File: config.mk
export PLATFORM = ihp-sg13g2
export DESIGN_NAME = nios_noc_adapter
export DESIGN_NICKNAME = d
export VERILOG_FILES = /design/src/rtl/noc_adapter_pkg.sv /design/src/rtl/noc_sync_fifo.sv /design/src/rtl/nios_noc_adapter.sv
export SDC_FILE = /design/constraint.sdc
export NUM_CORES = 1
export LEC_CHECK = 0
export BUFFER_PORTS_ARGS = -buffer_cell sg13g2_buf_2
export CAP_MARGIN = 40
export CELL_PAD_IN_SITES_DETAIL_PLACEMENT = 0
export CELL_PAD_IN_SITES_GLOBAL_PLACEMENT = 1
export CORE_UTILIZATION = 47
export CTS_CLUSTER_DIAMETER = 150
export DETAILED_ROUTE_END_ITERATION = 6
export GPL_TIMING_DRIVEN = 0
export PLACE_DENSITY = 0.81
export SYNTH_ARGS = -nofsm -noshare
export SYNTH_HDL_FRONTEND = slang
export SYNTH_SLANG_ARGS = --single-unit
File: constraint.sdc
create_clock -name clk -period 1.2 [get_ports clk]
set_clock_uncertainty 0.1 [all_clocks]
set_input_delay 0.24 -clock clk [delete_from_list [all_inputs] [get_ports clk]]
set_output_delay 0.24 -clock clk [all_outputs]
set_load 0.1 [all_outputs]
File: src/rtl/noc_adapter_pkg.sv
// Shared types and sizing helpers for the Nios message-PIO to NoC adapter.
package noc_adapter_pkg;

   localparam int unsigned NODE_W = 7;
   localparam int unsigned DATA_W = 32;

   typedef struct packed {
      logic [NODE_W-1:0] addr;
      logic [DATA_W-1:0] data;
   } noc_pkt_t;

   // Ceiling log2, used for pointer widths at elaboration time.
   function automatic int unsigned clog2(input int unsigned value);
      int unsigned w;
      w = 0;
      for (int unsigned i = 0; i < 32; i++) begin
         if ((32'd1 << i) < value) w = i + 1;
      end
      return w;
   endfunction

endpackage

File: src/rtl/noc_sync_fifo.sv
// First-word-fall-through synchronous FIFO; a push on a full FIFO is accepted
// only when a pop retires an entry in the same cycle.
module noc_sync_fifo
   import noc_adapter_pkg::*;
#(
   parameter int unsigned DEPTH = 8,
   parameter type         T     = noc_pkt_t
) (
   input  logic                  clk,
   input  logic                  reset_n,
   input  logic                  push,
   input  T                      wr_data,
   input  logic                  pop,
   output T                      head_c,
   output logic                  full,
   output logic                  empty,
   output logic [clog2(DEPTH):0] count
);

   localparam int unsigned PTR_W = clog2(DEPTH);
   localparam int unsigned CNT_W = PTR_W + 1;

   T                 mem [DEPTH];
   logic [PTR_W-1:0] wr_ptr;
   logic [PTR_W-1:0] rd_ptr;
   logic             push_ok;
   logic             pop_ok;
   logic [CNT_W-1:0] count_nxt;

   // A pop on an empty FIFO is ignored; push on full only rides on a real pop.
   always_comb begin
      pop_ok    = pop && !empty;
      push_ok   = push && (!full || pop_ok);
      count_nxt = count + CNT_W'(push_ok) - CNT_W'(pop_ok);
   end

   always_ff @(posedge clk or negedge reset_n) begin
      if (!reset_n) begin
         wr_ptr <= '0;
         rd_ptr <= '0;
         count  <= '0;
         full   <= 1'b0;
         empty  <= 1'b1;
      end else begin
         if (push_ok) wr_ptr <= wr_ptr + PTR_W'(1);
         if (pop_ok)  rd_ptr <= rd_ptr + PTR_W'(1);
         count <= count_nxt;
         full  <= (count_nxt == CNT_W'(DEPTH));
         empty <= (count_nxt == '0);
      end
   end

   // Storage carries no reset; the head is only meaningful while not empty.
   always_ff @(posedge clk) begin
      if (push_ok) mem[wr_ptr] <= wr_data;
   end

   assign head_c = mem[rd_ptr];

endmodule

File: src/rtl/nios_noc_adapter.sv
// Bridges the Nios message PIOs to one NoC port: toggle-triggered TX, FIFO-buffered RX.
// Optional drop counters are enabled with `define NOC_ADAPTER_STATS_EN.
module nios_noc_adapter
   import noc_adapter_pkg::*;
#(
   parameter int unsigned RX_DEPTH = 8,
   parameter int unsigned TX_DEPTH = 2
) (
   input  logic              clk,
   input  logic              reset_n,
   input  logic [7:0]        pio_send_addr,
   input  logic [DATA_W-1:0] pio_send_data,
   output logic [7:0]        pio_recv_addr,
   output logic [DATA_W-1:0] pio_recv_data,
   input  logic              pio_ack,
   output logic [NODE_W-1:0] noc_tx_addr,
   output logic [DATA_W-1:0] noc_tx_data,
   output logic              noc_tx_valid,
   input  logic              noc_tx_ready,
   input  logic [NODE_W-1:0] noc_rx_addr,
   input  logic [DATA_W-1:0] noc_rx_data,
   input  logic              noc_rx_valid
`ifdef NOC_ADAPTER_STATS_EN
   ,
   output logic [15:0]       rx_drop_cnt,
   output logic [15:0]       tx_drop_cnt
`endif
);

   logic     tx_tog_q;
   logic     tx_req_q;
   noc_pkt_t tx_pkt_q;
   logic     rx_vld_q;
   noc_pkt_t rx_pkt_q;
   logic     ack_q;
   logic     ack_rise_q;

   noc_pkt_t                   tx_head;
   noc_pkt_t                   rx_head;
   logic                       tx_full;
   logic                       tx_empty;
   logic                       rx_full;
   logic                       rx_empty;
   logic [clog2(TX_DEPTH):0]   tx_count;
   logic [clog2(RX_DEPTH):0]   rx_count;
   logic                       tx_pop_c;
   logic                       tx_drop_c;
   logic                       rx_drop_c;
   logic                       unused_count;

   // Input stage: toggle detect, ack edge detect and RX strobe capture.
   always_ff @(posedge clk or negedge reset_n) begin
      if (!reset_n) begin
         tx_tog_q   <= 1'b0;
         tx_req_q   <= 1'b0;
         tx_pkt_q   <= '0;
         rx_vld_q   <= 1'b0;
         rx_pkt_q   <= '0;
         ack_q      <= 1'b0;
         ack_rise_q <= 1'b0;
      end else begin
         tx_tog_q   <= pio_send_addr[7];
         tx_req_q   <= (pio_send_addr[7] != tx_tog_q);
         tx_pkt_q   <= '{addr: pio_send_addr[NODE_W-1:0], data: pio_send_data};
         rx_vld_q   <= noc_rx_valid;
         rx_pkt_q   <= '{addr: noc_rx_addr, data: noc_rx_data};
         ack_q      <= pio_ack;
         ack_rise_q <= pio_ack && !ack_q;
      end
   end

   assign tx_pop_c = !tx_empty && noc_tx_ready;

   noc_sync_fifo #(
      .DEPTH (TX_DEPTH),
      .T     (noc_pkt_t)
   ) u_tx_fifo (
      .clk     (clk),
      .reset_n (reset_n),
      .push    (tx_req_q),
      .wr_data (tx_pkt_q),
      .pop     (tx_pop_c),
      .head_c  (tx_head),
      .full    (tx_full),
      .empty   (tx_empty),
      .count   (tx_count)
   );

   noc_sync_fifo #(
      .DEPTH (RX_DEPTH),
      .T     (noc_pkt_t)
   ) u_rx_fifo (
      .clk     (clk),
      .reset_n (reset_n),
      .push    (rx_vld_q),
      .wr_data (rx_pkt_q),
      .pop     (ack_rise_q),
      .head_c  (rx_head),
      .full    (rx_full),
      .empty   (rx_empty),
      .count   (rx_count)
   );

   // Heads are masked while empty so every output reads 0 out of reset.
   assign noc_tx_valid  = !tx_empty;
   assign noc_tx_addr   = tx_empty ? '0 : tx_head.addr;
   assign noc_tx_data   = tx_empty ? '0 : tx_head.data;
   assign pio_recv_addr = {!rx_empty, rx_empty ? NODE_W'(0) : rx_head.addr};
   assign pio_recv_data = rx_empty ? '0 : rx_head.data;

   // A full FIFO is never empty, so any ack edge there is a real pop.
   assign tx_drop_c = tx_req_q && tx_full && !tx_pop_c;
   assign rx_drop_c = rx_vld_q && rx_full && !ack_rise_q;

   assign unused_count = ^{tx_count, rx_count, tx_drop_c, rx_drop_c};

`ifdef NOC_ADAPTER_STATS_EN
   // Saturating drop counters.
   always_ff @(posedge clk or negedge reset_n) begin
      if (!reset_n) begin
         tx_drop_cnt <= '0;
         rx_drop_cnt <= '0;
      end else begin
         if (tx_drop_c && (tx_drop_cnt != 16'hFFFF)) tx_drop_cnt <= tx_drop_cnt + 16'd1;
         if (rx_drop_c && (rx_drop_cnt != 16'hFFFF)) rx_drop_cnt <= rx_drop_cnt + 16'd1;
      end
   end
`endif

endmodule

File: ihp-sg13g2_excerpts/config.mk
# Excerpt of ihp-sg13g2/config.mk
# The design's config.mk overrides what is set with ?=.
export DONT_USE_CELLS += \
sg13g2_lgcp_1 \
sg13g2_sighold \
sg13g2_slgcp_1 \
sg13g2_dfrbp_2
export IO_PLACER_V ?= Metal2
export IO_PLACER_H ?= Metal3
export CORE_MARGIN ?= 17.5
export PLACE_DENSITY ?= 0.65
export MIN_ROUTING_LAYER    ?= Metal2
export MAX_ROUTING_LAYER    ?= Metal5
File: ihp-sg13g2_excerpts/tech.lef
# Excerpt of ihp-sg13g2/lef/sg13g2_tech.lef
LAYER Metal1
  TYPE ROUTING ;
  DIRECTION HORIZONTAL ;
  PITCH 0.42 ;
  WIDTH 0.16 ;
END Metal1
LAYER Metal2
  TYPE ROUTING ;
  DIRECTION VERTICAL ;
  PITCH 0.48 ;
  WIDTH 0.20 ;
END Metal2
LAYER Metal3
  TYPE ROUTING ;
  DIRECTION HORIZONTAL ;
  PITCH 0.42 ;
  WIDTH 0.20 ;
END Metal3
LAYER Metal4
  TYPE ROUTING ;
  DIRECTION VERTICAL ;
  PITCH 0.48 ;
  WIDTH 0.20 ;
END Metal4
LAYER Metal5
  TYPE ROUTING ;
  DIRECTION HORIZONTAL ;
  PITCH 0.42 ;
  WIDTH 0.20 ;
END Metal5
# Excerpt of ihp-sg13g2/lef/sg13g2_stdcell.lef
SITE CoreSite
  CLASS CORE ;
  SIZE 0.48 BY 3.78 ;
END CoreSite
File: ihp-sg13g2_excerpts/setRC.tcl
# Excerpt of ihp-sg13g2/setRC.tcl
# Resistance in kohm and capacitance in pF, per um of wire. Final timing uses extracted values instead.
set_layer_rc -layer Metal2 -resistance 2.53519E-03 -capacitance 1.69121E-04
set_layer_rc -layer Metal3 -resistance 1.54329E-03 -capacitance 1.82832E-04
set_layer_rc -layer Metal4 -resistance 6.31424E-04 -capacitance 1.66454E-04
set_layer_rc -layer Metal5 -resistance 6.84051E-04 -capacitance 8.57431E-05
set_wire_rc -signal -resistance 2.07259E-03 -capacitance 1.73072E-04
set_wire_rc -clock -resistance 2.48603E-03 -capacitance 1.44812E-04
File: ihp-sg13g2_excerpts/cells.lib
/* Excerpt of the cell library that the flow read, with its values unchanged. It holds, for a
   selection of cell families, the type with the most instances after synthesis (run 1). Some cells
   of the worst setup path after layout (run 1) are included. Delay tables are given for some arcs
   of that path, cut to the rows and columns near its slews and loads. Of an arc's conditions, only
   those that set its delay on the path are kept. The other tables are samples, cut to their first
   index points. Everything else is left out. */
/* ihp-sg13g2/lib/sg13g2_stdcell_typ_1p20V_25C.lib */
library (sg13g2_stdcell_typ_1p20V_25C) {
  delay_model : table_lookup;
  capacitive_load_unit (1,pf);
  leakage_power_unit : "1pW";
  time_unit : "1ns";
  voltage_unit : "1V";
  nom_temperature : 25;
  nom_voltage : 1.2;
  operating_conditions (sg13g2_stdcell_typ_1p20V_25C) {
    process : 1;
    temperature : 25;
    voltage : 1.2;
  }
  power_lut_template (POWER_7x7ds1) {
    variable_1 : input_transition_time;
    variable_2 : total_output_net_capacitance;
  }
  lu_table_template (TIMING_DELAY_7x7ds1) {
    variable_1 : input_net_transition;
    variable_2 : total_output_net_capacitance;
  }
  power_lut_template (passive_POWER_7x1ds1) {
    variable_1 : input_transition_time;
  }
  cell (sg13g2_and2_1) {
    area : 9.072;
    cell_leakage_power : 137.61;
    pin (X) {
      direction : "output";
      function : "(A*B)";
    }
    pin (A) {
      direction : "input";
      capacitance : 0.00254256;
    }
    pin (B) {
      direction : "input";
      capacitance : 0.00253612;
    }
  }
  cell (sg13g2_and2_2) {
    area : 10.8864;
    pin (X) {
      direction : "output";
      function : "(A*B)";
      timing () {
        related_pin : "B";
        timing_sense : positive_unate;
        timing_type : combinational;
        cell_fall (TIMING_DELAY_7x7ds1) {
          index_1 ("0.0186, 0.0966");
          index_2 ("0.001, 0.0468, 0.078");
          values ( \
            "0.074497, 0.139171, 0.174708", \
            "0.114146, 0.179688, 0.215261" \
          );
        }
      }
    }
    pin (A) {
      direction : "input";
      capacitance : 0.00253864;
    }
    pin (B) {
      direction : "input";
      capacitance : 0.00255322;
    }
  }
  cell (sg13g2_buf_8) {
    area : 23.5872;
    pin (X) {
      direction : "output";
      function : "A";
      timing () {
        related_pin : "A";
        timing_sense : positive_unate;
        timing_type : combinational;
        cell_fall (TIMING_DELAY_7x7ds1) {
          index_1 ("0.0186, 0.0966");
          index_2 ("0.001, 0.1872, 0.312");
          values ( \
            "0.0630408, 0.128584, 0.164302", \
            "0.100198, 0.166951, 0.202729" \
          );
        }
      }
    }
    pin (A) {
      direction : "input";
      capacitance : 0.00856578;
    }
  }
  cell (sg13g2_dfrbpq_1) {
    area : 48.9888;
    cell_leakage_power : 510.516;
    pin (Q) {
      direction : "output";
      function : "IQ";
      timing () {
        related_pin : "CLK";
        timing_sense : non_unate;
        timing_type : rising_edge;
        cell_rise (TIMING_DELAY_7x7ds1) {
          index_1 ("0.0186, 0.0966");
          index_2 ("0.001, 0.0234");
          values ( \
            "0.156312, 0.221556", \
            "0.193883, 0.259702" \
          );
        }
      }
    }
    pin (CLK) {
      direction : "input";
      capacitance : 0.00276968;
      internal_power () {
        rise_power (passive_POWER_7x1ds1) {
          index_1 ("0.0186, 0.0966");
          values ( \
            "0.0110468, 0.0106605" \
          );
        }
      }
    }
    pin (D) {
      direction : "input";
      capacitance : 0.00141962;
    }
    pin (RESET_B) {
      direction : "input";
      capacitance : 0.00508666;
    }
    ff (IQ,IQN) {
      clear : "RESET_B'";
      clocked_on : "CLK";
      next_state : "D";
    }
  }
  cell (sg13g2_mux2_1) {
    area : 18.144;
    cell_leakage_power : 246.339;
    pin (X) {
      direction : "output";
      function : "(!S*A0)+(S*A1)";
      internal_power () {
        related_pin : "S";
        rise_power (POWER_7x7ds1) {
          index_1 ("0.0186, 0.0966");
          index_2 ("0.001, 0.0234, 0.039");
          values ( \
            "0.00907677, 0.00945737, 0.00948487", \
            "0.00898543, 0.00934673, 0.00940513" \
          );
        }
      }
    }
    pin (A0) {
      direction : "input";
      capacitance : 0.00278055;
    }
    pin (A1) {
      direction : "input";
      capacitance : 0.00288461;
    }
    pin (S) {
      direction : "input";
      capacitance : 0.00505031;
    }
  }
  cell (sg13g2_mux4_1) {
    area : 38.1024;
    pin (X) {
      direction : "output";
      function : "(A0*(!S0*!S1))+(A1*(S0*!S1))+(A2*(!S0*S1))+(A3*(S0*S1))";
      timing () {
        related_pin : "S1";
        timing_sense : negative_unate;
        timing_type : combinational;
        when : "(A0 * !A2 * !S0)";
        cell_fall (TIMING_DELAY_7x7ds1) {
          index_1 ("0.0186, 0.0966, 0.174");
          index_2 ("0.001, 0.0234, 0.039");
          values ( \
            "0.10757, 0.187725, 0.227155", \
            "0.14176, 0.220658, 0.260218", \
            "0.163474, 0.241906, 0.281089" \
          );
        }
      }
    }
    pin (A0) {
      direction : "input";
      capacitance : 0.0027824;
    }
    pin (A1) {
      direction : "input";
      capacitance : 0.00275974;
    }
    pin (A2) {
      direction : "input";
      capacitance : 0.00278105;
    }
    pin (A3) {
      direction : "input";
      capacitance : 0.00284281;
    }
    pin (S0) {
      direction : "input";
      capacitance : 0.00824878;
    }
    pin (S1) {
      direction : "input";
      capacitance : 0.00501805;
    }
  }
}
* Yosys cells after proc, flatten, opt, wreduce, memory -nomap -nowiden
Memories as Yosys holds them, arrays and structs flattened.
Cells that the tools add are included.
** Operators by class
- Equality and inequality tests :: 3
- Multiplexer cells :: 8
- Add/sub/neg operators :: 8
- Reductions and logical operators :: 15
** Operators with widths (count)
- 32-bit two-way mux :: 2
- 7-bit two-way mux :: 2
- 3-bit by 1-bit adder with 3-bit output, second input constant :: 2
- 1-bit logical AND :: 6
- 1-bit zero test :: 5
- 4-bit by 1-bit adder with 4-bit output :: 1
- 4-bit == test, second input constant :: 1
- 4-bit zero test :: 1
- 1-bit two-way mux :: 4
- 4-bit by 1-bit subtractor with 4-bit output :: 1
- 1-bit adder, second input constant :: 2
- 2-bit by 1-bit adder with 2-bit output :: 1
- 2-bit == test, second input constant :: 1
- 2-bit zero test :: 1
- 1-bit logical OR :: 2
- 2-bit by 1-bit subtractor with 2-bit output :: 1
- 1-bit inequality test :: 1
** Word-level totals
- Bits of input ports :: 84
- RAM bits :: 390
- Logic and storage cells :: 55
- Memories :: 2
- Bits in registers :: 101
- Output and inout port bits :: 80
** Memory list
- u_rx_fifo.mem :: words 8, width 39, read ports 1, clocked after Yosys merged registers in 0, write ports 1, line noc_sync_fifo.sv:23 : T mem [DEPTH];
- u_tx_fifo.mem :: words 2, width 39, read ports 1, clocked after Yosys merged registers in 0, write ports 1, line noc_sync_fifo.sv:23

* Logic depth before layout (Yosys ltp)
Gate-level depths: netlist (run 1).
- Depth after elaboration :: 8
- Gate-level depth with buffers :: 9
- Depth with buffers taken out :: 4

* Cells and area by module
A second synthesis (run 1) with hierarchy kept.
** Unflattened totals
- Cells, all modules :: 1337
- Area, all modules :: 39118.4 sq um
** By module, submodules not included
- noc_sync_fifo at u_rx_fifo :: cells an instance 915, instances 1, sequential area each 15872.4 sq um, area each 26802.3 sq um
- noc_sync_fifo at u_tx_fifo :: cells an instance 246, instances 1, sequential area each 4115.1 sq um, area each 6762.3 sq um
- nios_noc_adapter :: cells an instance 176, instances 1, sequential area each 4066.1 sq um, area each 5553.9 sq um

* Least setup slack after synthesis (run 1)
OpenSTA, ideal clock, no wires.
- Kind :: register to register
- From :: register u_rx_fifo.empty
- To :: memory u_rx_fifo.mem[6][28] in the netlist's numbering
- Library setup time :: 122 ps
- Path buffers :: 5
- Arrival :: 1454 ps
- Setup slack :: -476 ps
- Required time :: 978 ps
- Clock period less this slack :: 1676 ps
- Cell stages (with the launch flop) :: 10
- Cells stage by stage :: dfrbpq_1 > buf_8 > nand2_2 > a21oi_2 > buf_8 > and4_1 > buf_8 > buf_16 > buf_16 > mux2_1
** Between the ends
- Word-level cells in the longest chain between the ends :: 6
** RTL lines
- from (decl) :: line noc_sync_fifo.sv:16 : output logic empty,
- from (signal assigned) :: line noc_sync_fifo.sv:49 : empty <= (count_nxt == '0);
- 1-bit zero test :: line noc_sync_fifo.sv:32 : pop_ok = pop && !empty;
- 1-bit logical AND :: line noc_sync_fifo.sv:32
- 1-bit logical OR :: line noc_sync_fifo.sv:33 : push_ok = push && (!full || pop_ok);
- 1-bit logical AND :: line noc_sync_fifo.sv:33
- 1-bit two-way mux :: line noc_sync_fifo.sv:55 : if (push_ok) mem[wr_ptr] <= wr_data;
- 1-bit two-way mux (not written as such) :: line noc_sync_fifo.sv:55
- to (decl) :: line noc_sync_fifo.sv:23
No other way between the ends.

* Final worst setup path (run 1)
- From :: register u_rx_fifo.rd_ptr[2]
- To :: output pio_recv_data[22]
** Between the ends
- Word-level cells in the longest chain between the ends :: 2
** RTL lines
- from (decl) :: line noc_sync_fifo.sv:25 : logic [PTR_W-1:0] rd_ptr;
- from (signal assigned) :: line noc_sync_fifo.sv:46 : if (pop_ok) rd_ptr <= rd_ptr + PTR_W'(1);
- memory read 8 x 39 bit
- 32-bit two-way mux :: line nios_noc_adapter.sv:109 : assign pio_recv_data = rx_empty ? '0 : rx_head.data;
- to (decl) :: line nios_noc_adapter.sv:14 : output logic [DATA_W-1:0] pio_recv_data,
No other way between the ends.

* Use of the excerpt's cells after synthesis (run 1)
** Cells by type
- dfrbpq_1 :: count 491, total area 24053.5 sq um
- mux2_1 :: count 468, total area 8491.4 sq um
- and2_1 :: count 82, total area 743.9 sq um
- mux4_1 :: count 78, total area 2972.0 sq um
- buf_8 :: count 20, total area 471.7 sq um
- types not in the excerpt (26) :: count 196, total area 2104.6 sq um
- total :: count 1335, total area 38837.2 sq um

* Slew, load and delay along the final worst setup path (run 1)
Extracted parasitics: loads include the wires, and delays are computed at the effective capacitance, not at the whole load.
** Launch
- Kind :: register to output
- Launch clock arrival :: 0.3155 ns
** Arc by arc
- dfrbpq_1 :: timing arc CLK -> Q, transitions rise -> rise, input wire delay 0.0000 ns, input transition 0.0240 ns, load 0.0116 pF, cell delay 0.1898 ns, arrival at the output 0.5053 ns
- buf_8 :: timing arc A -> X, transitions rise -> rise, input wire delay 0.0002 ns, input transition 0.0563 ns, load 0.0703 pF, cell delay 0.1001 ns, arrival at the output 0.6055 ns
- buf_16 :: timing arc A -> X, transitions rise -> rise, input wire delay 0.0025 ns, input transition 0.0481 ns, load 0.0266 pF, cell delay 0.0752 ns, arrival at the output 0.6833 ns
- buf_16 :: timing arc A -> X, transitions rise -> rise, input wire delay 0.0004 ns, input transition 0.0218 ns, load 0.0540 pF, cell delay 0.0673 ns, arrival at the output 0.7510 ns
- buf_16 :: timing arc A -> X, transitions rise -> rise, input wire delay 0.0032 ns, input transition 0.0269 ns, load 0.0421 pF, cell delay 0.0679 ns, arrival at the output 0.8221 ns
- buf_16 :: timing arc A -> X, transitions rise -> rise, input wire delay 0.0008 ns, input transition 0.0243 ns, load 0.0712 pF, cell delay 0.0721 ns, arrival at the output 0.8950 ns
- mux4_1 :: timing arc S1 -> X, transitions rise -> fall, input wire delay 0.0001 ns, input transition 0.0306 ns, load 0.0067 pF, cell delay 0.1331 ns, arrival at the output 1.0283 ns
- mux2_1 :: timing arc A1 -> X, transitions fall -> fall, input wire delay 0.0001 ns, input transition 0.0481 ns, load 0.0125 pF, cell delay 0.1474 ns, arrival at the output 1.1757 ns
- and2_2 :: timing arc B -> X, transitions fall -> fall, input wire delay 0.0002 ns, input transition 0.0617 ns, load 0.0091 pF, cell delay 0.1079 ns, arrival at the output 1.2839 ns
- buf_8 :: timing arc A -> X, transitions fall -> fall, input wire delay 0.0001 ns, input transition 0.0331 ns, load 0.1037 pF, cell delay 0.1052 ns, arrival at the output 1.3891 ns
** End of the path
- Arrival :: 1.3906 ns
- Required time :: 0.8600 ns
- Setup slack :: -0.5306 ns

==> results of run 1 <==
## sequential cells by signal (all words and copies together) (netlist names), 2 cells and up
signal and cells:
rx_pkt_q 39, tx_pkt_q 39, u_rx_fifo.count 4, u_rx_fifo.mem 312, u_rx_fifo.rd_ptr 3, u_rx_fifo.wr_ptr 3, u_tx_fifo.count 2, u_tx_fifo.mem 78
## timing repair
action	4_1_cts	5_1_grt
setup buffers	39	94
resized for setup	376	232
setup endpoints to repair	459	474
hold endpoints to repair	84	0
pin swaps	6	24
hold buffers	82	0
## layer usage
metal | wire [µm] | vias up | global-route usage (%)
Metal1 | - | 6706 | -
Metal2 | 43600 | 5885 | 22.4
Metal3 | 31400 | 104 | 14.2
Metal4 | 914 | 4 | 0.147
Metal5 | 21 | - | 0
## layout make-up
| class | instances | area (µm²) |
|---|---|---|
| fillers | 3091 | 25100 |
| repair buffers | 468 | 10000 |
| plain buffers | 120 | 2460 |
| inverters | 5 | 27.2 |
| tie cells | 390 | 2830 |
| clock buffers | 82 | 3720 |
| flip-flops and latches | 491 | 24100 |
| multi-input cells | 698 | 13100 |
## final timing paths
kind                                        end  slack [ns]  cells after the start
min in group asynchronous           rx_pkt_q[6]        0.22                      2
max                           pio_recv_data[22]       -0.53                      9
min                                  ack_rise_q        0.13                      1
max reg2reg                u_rx_fifo.mem[1][30]       -0.46                     14
min reg2reg                          ack_rise_q        0.13                      1
max in group asynchronous          rx_pkt_q[13]        0.05                      4
## per-stage QoR
stage               hold WS, ns  instances  total power [mW]  area (µm²)
floorplan                 0.114       1724              55.7       42500
global placement          0.124       1887              60.7       44000
detailed placement        0.126       1977              61.8       44600
CTS                      0.0439       2174              83.5       53000
global route              0.154       2254              89.4       56200
finish                    0.133       2254              86.6       56200
## kinds of logic after synthesis
kind of cell    share of synthesized area, %
mux                                     29.5
flops                                   61.9
buf+inv                                 4.70
simple gates                            2.84
xor+xnor                               0.598
compound gates                         0.397
other cells                           0.0187
## critical path, stage by stage (launching register included)
cell,delay [ns]
dfrbpq_1,0.19
buf_8,0.10
buf_16,0.08
buf_16,0.07
buf_16,0.07
buf_16,0.07
mux4_1,0.13
mux2_1,0.15
and2_2,0.11
buf_8,0.11
## power groups by stage
stage	Sequential, mW	Combinational [mW]	Clock, mW
after CTS	33.9	34.7	14.9
final	34.0	37.8	14.8
after global routing	34.5	39.3	15.6
after detailed placement	34.0	27.8	0
after global placement	33.7	27.0	0
after floorplan	33.2	22.5	0
## cell usage in the layout, fill, tap and decap left out, drive strengths merged, types with 3 or more instances in the layout
master	instances
buf	588
nor2b	6
and2	82
mux4	78
inv	5
tiehi	390
xor2	4
a21oi	9
mux2	468
dfrbpq	491
nand3	6
xnor2	12
nor2	11
dlygate4sd3	82
nand2	6
nor3	3
==> reports/results.ini, run 1 <==
[clock_network]
htreeDepth=4
cts_root_buf=buf_16
clk_path_buf_depth=3
clk_latency_ns=0.32
cts_sinks=491
cts_buffers=79
cts_tree=built
path_clk_slew_ns=0.02

[worst_hold_path]
hold_path_class=reg2reg
worstHoldStart=ack_q

[floorplanning]
initial_core_util_pct=47.7
fp.dieW_um=322
die_area_um2=104000
die_h_um=322
tap_cells=0
std_cell_rows=75
coreArea_um2=81400
ios=164

[global_routing]
grt_pass1_vias=13700
gr-total-overflow=0
grt_max_degree=17
grt_usage_pct=8.98
grt_first_pass_wirelength_um=107000
antenna_found_initial=0

[sta]
fanout_violations=1
final-hold-violation-count=0
worst-slew-pin-transition_ns=0.290
setup_viol=446
finalSetupTns_ns=-124.65
setup_slack_ns=-0.531
clock.fmax_mhz=578
fin_crit_sh_pct=144
period_needed_ns=1.73
slew_headroom_pct=88.4
slew_viol_final=0
rsz0062_at_grt=true

[pwr]
ir_drop_mv=25.9
swShare_pct=27.3
power_leakage_nw=2250
p_int_mw=62.9
switching_power_mw=23.7
powerDensity_nw_per_um2=1540
p_clk_share_pct=17.1
pwr-share-comb_pct=43.6
seqPwrFrac_pct=39.3

[synthesis]
ys_ff_latch=491
ys_top_cells_by_area=dfrbpq_1 (62%), mux2_1 (22%), mux4_1 (7.7%)
synth_top_area_cell=dfrbpq_1
synth.avg_cell_area_um2=29.1
ys.warnings.count=1
yosys-top-cells-count=dfrbpq_1 (491), mux2_1 (468), and2_1 (82)
synth.most_common_cell=dfrbpq_1
syn_area_um2=38800
synth_top_area_share_pct=61.9
yosysSeqAreaShare_pct=61.9
synth.distinct_cells=31
synthFlopType=dfrbpq_1
synth_cells=1335

[detailed_routing]
wl_um=75900
vias_per_cell=5.63
drt-pass1-iter-count=4
post-route-drc-count=0
ant_nets=0
initialDrtViolationCount=417
vias=12700
routedWlPerCell_um=33.7

[flow_run]
drv_cap=0

[worst_setup_path]
start_kind=flip-flop
path_max_fanout=8
timing.rr.start=u_rx_fifo.empty
critical_path_arrival_ns=1.39
startpoint=u_rx_fifo.rd_ptr[2]
crit_required_ns=0.86
critPathCaptureType=output port
crit_type=reg2out

[final_layout]
fin_util_pct=69.1
drive_gt1_share_pct=24.6
area_delta_synth_final_pct=44.8
insertedDiodeCount=0
fin_nets=2337

[status]
status=complete, but fails checks
violations=fanout limit, setup timing

[placement]
pre_cts_slack_ns=-0.963
io_buffers=163
dpl.hpwl_um=51100
globalplace.congestion=0.522

No activity file was read; power rests on OpenSTA's default activity.
==> run 2: changes to the inputs <==
--- a/config.mk
+++ b/config.mk
@@ -5,11 +5,14 @@
 export SDC_FILE = /design/constraint.sdc
 export NUM_CORES = 1
 export LEC_CHECK = 0
+export ABC_AREA = 1
 export BUFFER_PORTS_ARGS = -buffer_cell sg13g2_buf_2
 export CAP_MARGIN = 40
 export CELL_PAD_IN_SITES_DETAIL_PLACEMENT = 0
 export CELL_PAD_IN_SITES_GLOBAL_PLACEMENT = 1
-export CORE_UTILIZATION = 47
+export CORE_ASPECT_RATIO = 0.6
+export CORE_MARGIN = 25
+export CORE_UTILIZATION = 44
 export CTS_CLUSTER_DIAMETER = 150
 export DETAILED_ROUTE_END_ITERATION = 6
 export GPL_TIMING_DRIVEN = 0
==> reports/results.ini, run 2 <==
[placement]
dpl.hpwl_um=84400  ; +65%
post_dp_cell_area_um2=45000  ; +0.90%
globalplace.congestion=0.477  ; -8.6%
io_buffers=163  ; unchanged
dp_cells=2910  ; +47%
pre_cts_slack_ns=-1.35  ; -0.388 ns

[synthesis]
ys.warnings.count=1  ; unchanged
synth-xor-area-share_pct=0.558  ; -0.040 points
synth_cells=2195  ; +64%
synth.most_common_cell=dfrbpq_1
synth_top_area_share_pct=61.7  ; -0.25 points
synth_top_area_cell=dfrbpq_1
synthSimpleGateAreaFrac_pct=17.8  ; +15 points
synth.avg_cell_area_um2=17.8  ; -39%
ys_ff_latch=491  ; unchanged
ys_top_cells_by_area=dfrbpq_1 (62%), o21ai_1 (10%), nand2_1 (8.4%)
synth_comb_area_leader=simple AND/OR/NAND/NOR gates
synth.distinct_cells=25  ; -19%
syn_area_um2=39000  ; +0.42%
yosys-mux-area-fraction_pct=0  ; -30 points
synthFlopType=dfrbpq_1
yosysSeqAreaShare_pct=61.7  ; -0.25 points
yosys-top-cells-count=dfrbpq_1 (491), nand2_1 (452), o21ai_1 (431)
synth_compound_area_share_pct=13.0  ; +13 points

[clock_network]
cts_tree=built
clk_path_buf_depth=3  ; unchanged
clk_latency_ns=0.32  ; about the same
path_clk_slew_ns=0.03  ; about the same
htreeDepth=4  ; unchanged
cts_sinks=491  ; unchanged
cts_buffers=79  ; unchanged
cts_root_buf=buf_16

[final_layout]
regMostFlops=u_rx_fifo.mem
fin_nets=3299  ; +41%
insertedDiodeCount=0  ; unchanged
instances_no_fill=3216  ; +43%
biggestRegsByFlops=u_rx_fifo.mem (312), u_tx_fifo.mem (78)
area_delta_synth_final_pct=55.0
drive_gt1_share_pct=24.8  ; +0.22 points
final_cell_mix=dfrbpq_1 (484), o21ai_1 (431), tiehi (390)
largest_register_ffs=312  ; unchanged
final_cell_area_um2=60500  ; +7.5%
mostFrequentLayoutCell=dfrbpq_1

[worst_setup_path]
critPathCaptureType=output port
start_kind=flip-flop
crit_required_ns=0.86  ; about the same
path_max_fanout=8  ; unchanged
critical_path_arrival_ns=1.61  ; +0.22 ns
crit_type=reg2out

[pwr]
ir_drop_mv=17.6  ; -32%
power_leakage_nw=2370  ; +5.1%
powerDensity_nw_per_um2=1530  ; -0.76%

[floorplanning]
fp.dieW_um=434  ; +35%
initial_core_util_pct=44.8  ; -2.9 points
die_h_um=281  ; -13%
die_area_um2=122000  ; +17%
tap_cells=0  ; unchanged
ios=164  ; unchanged
coreArea_um2=87000  ; +6.9%
std_cell_rows=60  ; -20%

[detailed_routing]
post-route-drc-count=0  ; unchanged
routedWlPerCell_um=39.9  ; +18%
ant_nets=0  ; unchanged
vias_per_cell=6.28  ; +11%
routedLengthmetal2_um=58600  ; +34%
route.metal4.wl_um=10500  ; +1000%
drt-pass1-iter-count=5  ; +1
initialDrtViolationCount=1607  ; +290%
wl_metal3_um=57600  ; +84%
vias=20200  ; +59%
wl_um=128000  ; +69%

[sta]
fin_crit_sh_pct=163  ; +18 points
clock.fmax_mhz=512  ; -11%
worst-slew-pin-transition_ns=0.360  ; +0.0703 ns
final-hold-violation-count=0  ; unchanged
slew_headroom_pct=85.6  ; -2.8 points
finalSetupTns_ns=-145.31  ; -20.66 ns
rsz0062_at_grt=true
worst_hold_slack_ns=0.140  ; +0.00660 ns
setup_viol=489  ; +9.6%
slew_viol_final=0  ; unchanged
period_needed_ns=1.95  ; +0.221 ns
fanout_violations=1  ; unchanged
setup_slack_ns=-0.751  ; -0.221 ns

[global_routing]
grt_pass1_vias=19200  ; +40%
antenna_found_initial=0  ; unchanged
grt_usage_pct=11.8  ; +2.8 points
grt_max_degree=17  ; unchanged
gr-total-overflow=0  ; unchanged
grt_first_pass_wirelength_um=160000  ; +49%

[status]
violations=fanout limit, setup timing
status=complete, but fails checks

[flow_run]
drv_cap=0  ; unchanged

[worst_hold_path]
hold_path_class=reg2reg

-- run 2: changes by cell type after synthesis, moves of 38 or more --
cell / before / now
nand2b_1: 1 / 159
nand3_1: 6 / 162
mux2_1: 468 / 0
and2_1: 82 / 1
a21oi_1: 6 / 77
inv_1: 5 / 132
a22oi_1: 2 / 43
o21ai_1: 1 / 431
nand2_1: 5 / 452
and3_1: 1 / 39
mux4_1: 78 / 0
-- run 2: repair_timing --
item | in CTS | in global routing
setup endpoints to repair | 487 | 506
setup buffers | 74 | 110
pin swaps | 32 | 62
hold buffers | 81 | 0
cloned | 0 | 0
hold endpoints to repair | 83 | 0
gates resized for setup | 538 | 519
-- run 2: logic make-up (layout without fill, tap and decap cells) --
group	Yosys count	after routing
flops	491	491
xor+xnor	15	15
other cells	1	390
simple gates	838	838
compound gates	551	551
buf+inv	299	931
-- run 2: report_power, final --
part | total, mW | internal (mW) | switching [mW]
clock network | 15.2 | 9.93 | 5.28
logic | 44.1 | 20.0 | 24.2
registers | 33.0 | 30.6 | 2.40
-- run 2: routing by layer --
| layer | track usage, % | share of wire, % | vias to the layer above |
|---|---|---|---|
| Metal5 | 0.379 | 1.2 | - |
| Metal4 | 0.795 | 8.2 | 78 |
| Metal3 | 21.4 | 45 | 1194 |
| Metal2 | 24.8 | 46 | 9594 |
| Metal1 | - | - | 9316 |
-- run 2: final timing paths --
path | slack (ns) | cells past startpoint | endpoint | startpoint
hold / removal | 0.14 | 1 | ack_rise_q | ack_q
max in group asynchronous | -0.26 | 5 | rx_pkt_q[15] | reset_n
min in group asynchronous | 0.28 | 2 | rx_pkt_q[17] | reset_n
setup / recovery | -0.75 | 12 | pio_recv_addr[0] | u_rx_fifo.rd_ptr[1]
hold reg to reg | 0.14 | 1 | ack_rise_q | ack_q
setup reg to reg | -0.45 | 14 | u_rx_fifo.mem[3][37] | u_rx_fifo.empty
-- run 2: critical path: stages, from the launching register on --
cell and delay, ns:
dfrbpq_2 0.21, buf_8 0.09, inv_8 0.03, nor2_2 0.10, buf_8 0.12, buf_16 0.08
buf_16 0.08, buf_16 0.07, buf_1 0.09, a22oi_1 0.07, nand3_1 0.05, and3_2 0.18
buf_8 0.12
-- run 2: stage by stage --
step	power [mW]	util, %
6_report	92.4	69.5
5_1_grt	95.0	69.5
4_1_cts	84.6	62.6
3_5_place_dp	61.5	51.7
3_3_place_gp	59.5	50.4
2_1_floorplan	52.1	-
-- run 2: area by class of cell --
type	instances	area (µm²)
multi-input combinational	1404	12800
timing repair buffer	561	12100
sequential	491	24100
buffer	154	4170
clock buffer	82	3720
fill	3484	26500
inverter	134	769
tie	390	2830
==> run 3: changes to the inputs <==
--- a/config.mk
+++ b/config.mk
@@ -16,7 +16,9 @@
 export CTS_CLUSTER_DIAMETER = 150
 export DETAILED_ROUTE_END_ITERATION = 6
 export GPL_TIMING_DRIVEN = 0
+export HOLD_SLACK_MARGIN = 0.15
 export PLACE_DENSITY = 0.81
+export SKIP_LAST_GASP = 1
 export SYNTH_ARGS = -nofsm -noshare
 export SYNTH_HDL_FRONTEND = slang
 export SYNTH_SLANG_ARGS = --single-unit
==> reports/results.ini, run 3 (synthesis gave the netlist of run 2 again) <==
[status]
status=complete, but fails checks
violations=fanout limit, setup timing

[worst_setup_path]
crit_type=reg2out
start_kind=flip-flop
critPathCaptureType=output port
cpMaxStageDelayCell=dfrbpq_2
crit_required_ns=0.86  ; about the same
crit_top_cell=buf_8
r2r_setup_slack_ns=-0.54  ; -0.09 ns
cp_cell_sequence=buf_16, nand2_2, buf_8, inv_8, buf_1, buf_8, buf_16, a22oi_1, nand3_1, and3_2, buf_8
cp_slowest_stage_delay_ns=0.21  ; about the same
path_max_fanout=8  ; unchanged
critical_path_arrival_ns=1.56  ; -0.05 ns
critical_path.top_delay_family=buffers and inverters
worst-path-buf-inv=7  ; -1

[detailed_routing]
wl_metal3_um=55700  ; -3.3%
initialDrtViolationCount=1305  ; -19%
vias_per_cell=6.02  ; -4.1%
vias=19100  ; -5.1%
route.metal4.wl_um=6330  ; -40%
routedLengthmetal2_um=55000  ; -6.2%
post-route-drc-count=0  ; unchanged
ant_nets=0  ; unchanged
wl_um=119000  ; -7.5%
drt-pass1-iter-count=5  ; unchanged
routedWlPerCell_um=37.3  ; -6.6%

[sta]
worst_hold_slack_ns=0.168  ; +0.0280 ns
finalSetupTns_ns=-146.66  ; -1.34 ns
worst-slew-pin-transition_ns=0.358  ; -0.00233 ns
setup_viol=491  ; +0.41%
slew_viol_final=0  ; unchanged
setup_slack_ns=-0.704  ; +0.0469 ns
clock.fmax_mhz=525  ; +2.5%
fin_crit_sh_pct=159  ; -3.9 points
period_needed_ns=1.90  ; -0.0469 ns
fanout_violations=1  ; unchanged
final-hold-violation-count=0  ; unchanged
slew_headroom_pct=85.7  ; +0.093 points
rsz0062_at_grt=true

[final_layout]
drive_gt1_share_pct=21.7  ; -3.1 points
instances_no_fill=3183  ; -1.0%
insertedDiodeCount=0  ; unchanged
final_cell_mix=dfrbpq_1 (484), o21ai_1 (431), nand2_1 (418)
biggestRegsByFlops=u_rx_fifo.mem (312), u_tx_fifo.mem (78)
largest_register_ffs=312  ; unchanged
fin_util_pct=65.8  ; -3.7 points
fin_nets=3266  ; -1.0%
mostFrequentLayoutCell=dfrbpq_1
regMostFlops=u_rx_fifo.mem
area_delta_synth_final_pct=46.7

[flow_run]
drv_cap=0  ; unchanged

[global_routing]
grt_usage_pct=11.7  ; -0.073 points
grt_pass1_vias=19200  ; -0.22%
gr-total-overflow=0  ; unchanged
grt_first_pass_wirelength_um=159000  ; -0.65%
grt_max_degree=17  ; unchanged
antenna_found_initial=0  ; unchanged

[floorplanning]
ios=164  ; unchanged
die_h_um=281  ; unchanged
fp.dieW_um=434  ; unchanged
initial_core_util_pct=44.8  ; unchanged
die_area_um2=122000  ; unchanged
tap_cells=0  ; unchanged
coreArea_um2=87000  ; unchanged
std_cell_rows=60  ; unchanged

[placement]
globalplace.congestion=0.477  ; unchanged
io_buffers=163  ; unchanged
dp_cells=2910  ; unchanged
dpl.hpwl_um=84400  ; unchanged

[clock_network]
cts_sinks=491  ; unchanged
clk_path_buf_depth=3  ; unchanged
htreeDepth=4  ; unchanged
hold_buffers=83  ; +2.5%
cts_root_buf=buf_16
cts_buffers=79  ; unchanged
cts_tree=built
path_clk_slew_ns=0.03  ; about the same
clk_latency_ns=0.32  ; about the same

[worst_hold_path]
hold_path_class=reg2reg

[pwr]
powerDensity_nw_per_um2=1560  ; +1.9%
ir_drop_mv=32.4  ; +84%
power_leakage_nw=2460  ; +3.6%

run 3: cell count changes in the layout (fill, tap and decap cells not counted):
cell / previous run / this run
buf_1: 102 / 122
buf_16: 267 / 204
buf_2: 139 / 168
buf_4: 37 / 54
buf_8: 171 / 133
dlygate4sd3_1: 81 / 83
inv_16: 0 / 1
inv_8: 3 / 2
nand2_1: 365 / 418
nand2_2: 98 / 45
run 3: stage by stage:
step	power [mW]	setup slack (ns)	cell area (µm²)
floorplan	52.1	-0.252	42300
global placement	59.5	-1.00	43800
detailed placement	61.5	-1.35	45000
CTS	83.6	-0.668	53800
global route	91.8	-0.793	57200
finish	89.1	-0.704	57200
run 3: what timing repair did:
action	4_1_cts	5_1_grt
setup endpoints to repair	487	506
setup buffers	74	74
resized for setup	437	340
endpoints found under the hold margin	86	1
pin swaps	30	72
cloned	0	0
run 3: per-layer routing:
metal   global-route usage [%]  share of wire, %
Metal2                    24.6                46
Metal4                   0.771               5.3
Metal5                   0.462               1.3
Metal3                    21.3                47
run 3: path summary, 6_finish.rpt:
| check | from | to | depth (start not counted) |
|---|---|---|---|
| worst max-delay path | u_rx_fifo.rd_ptr[0] | pio_recv_data[28] | 11 |
| worst min register to register | tx_tog_q | tx_req_q | 1 |
| min in group asynchronous | reset_n | u_rx_fifo.wr_ptr[2] | 2 |
| worst min-delay path | tx_tog_q | tx_req_q | 1 |
| worst max register to register | u_rx_fifo.rd_ptr[0] | u_rx_fifo.rd_ptr[2] | 18 |
| max in group asynchronous | reset_n | rx_pkt_q[15] | 5 |
run 3: final cells by class:
| type | count | area (µm²) |
|---|---|---|
| plain buffers | 153 | 3390 |
| clock buffers | 82 | 3720 |
| fillers | 3865 | 29800 |
| inverters | 134 | 786 |
| multi-input cells | 1404 | 12600 |
| flip-flops and latches | 491 | 24100 |
| tie cells | 390 | 2830 |
| repair buffers | 529 | 9830 |
run 3: power breakdown:
part	internal (mW)	total [mW]	switching, mW
Clock	9.93	15.1	5.18
Combinational	17.9	41.2	23.3
Sequential	30.6	32.8	2.14
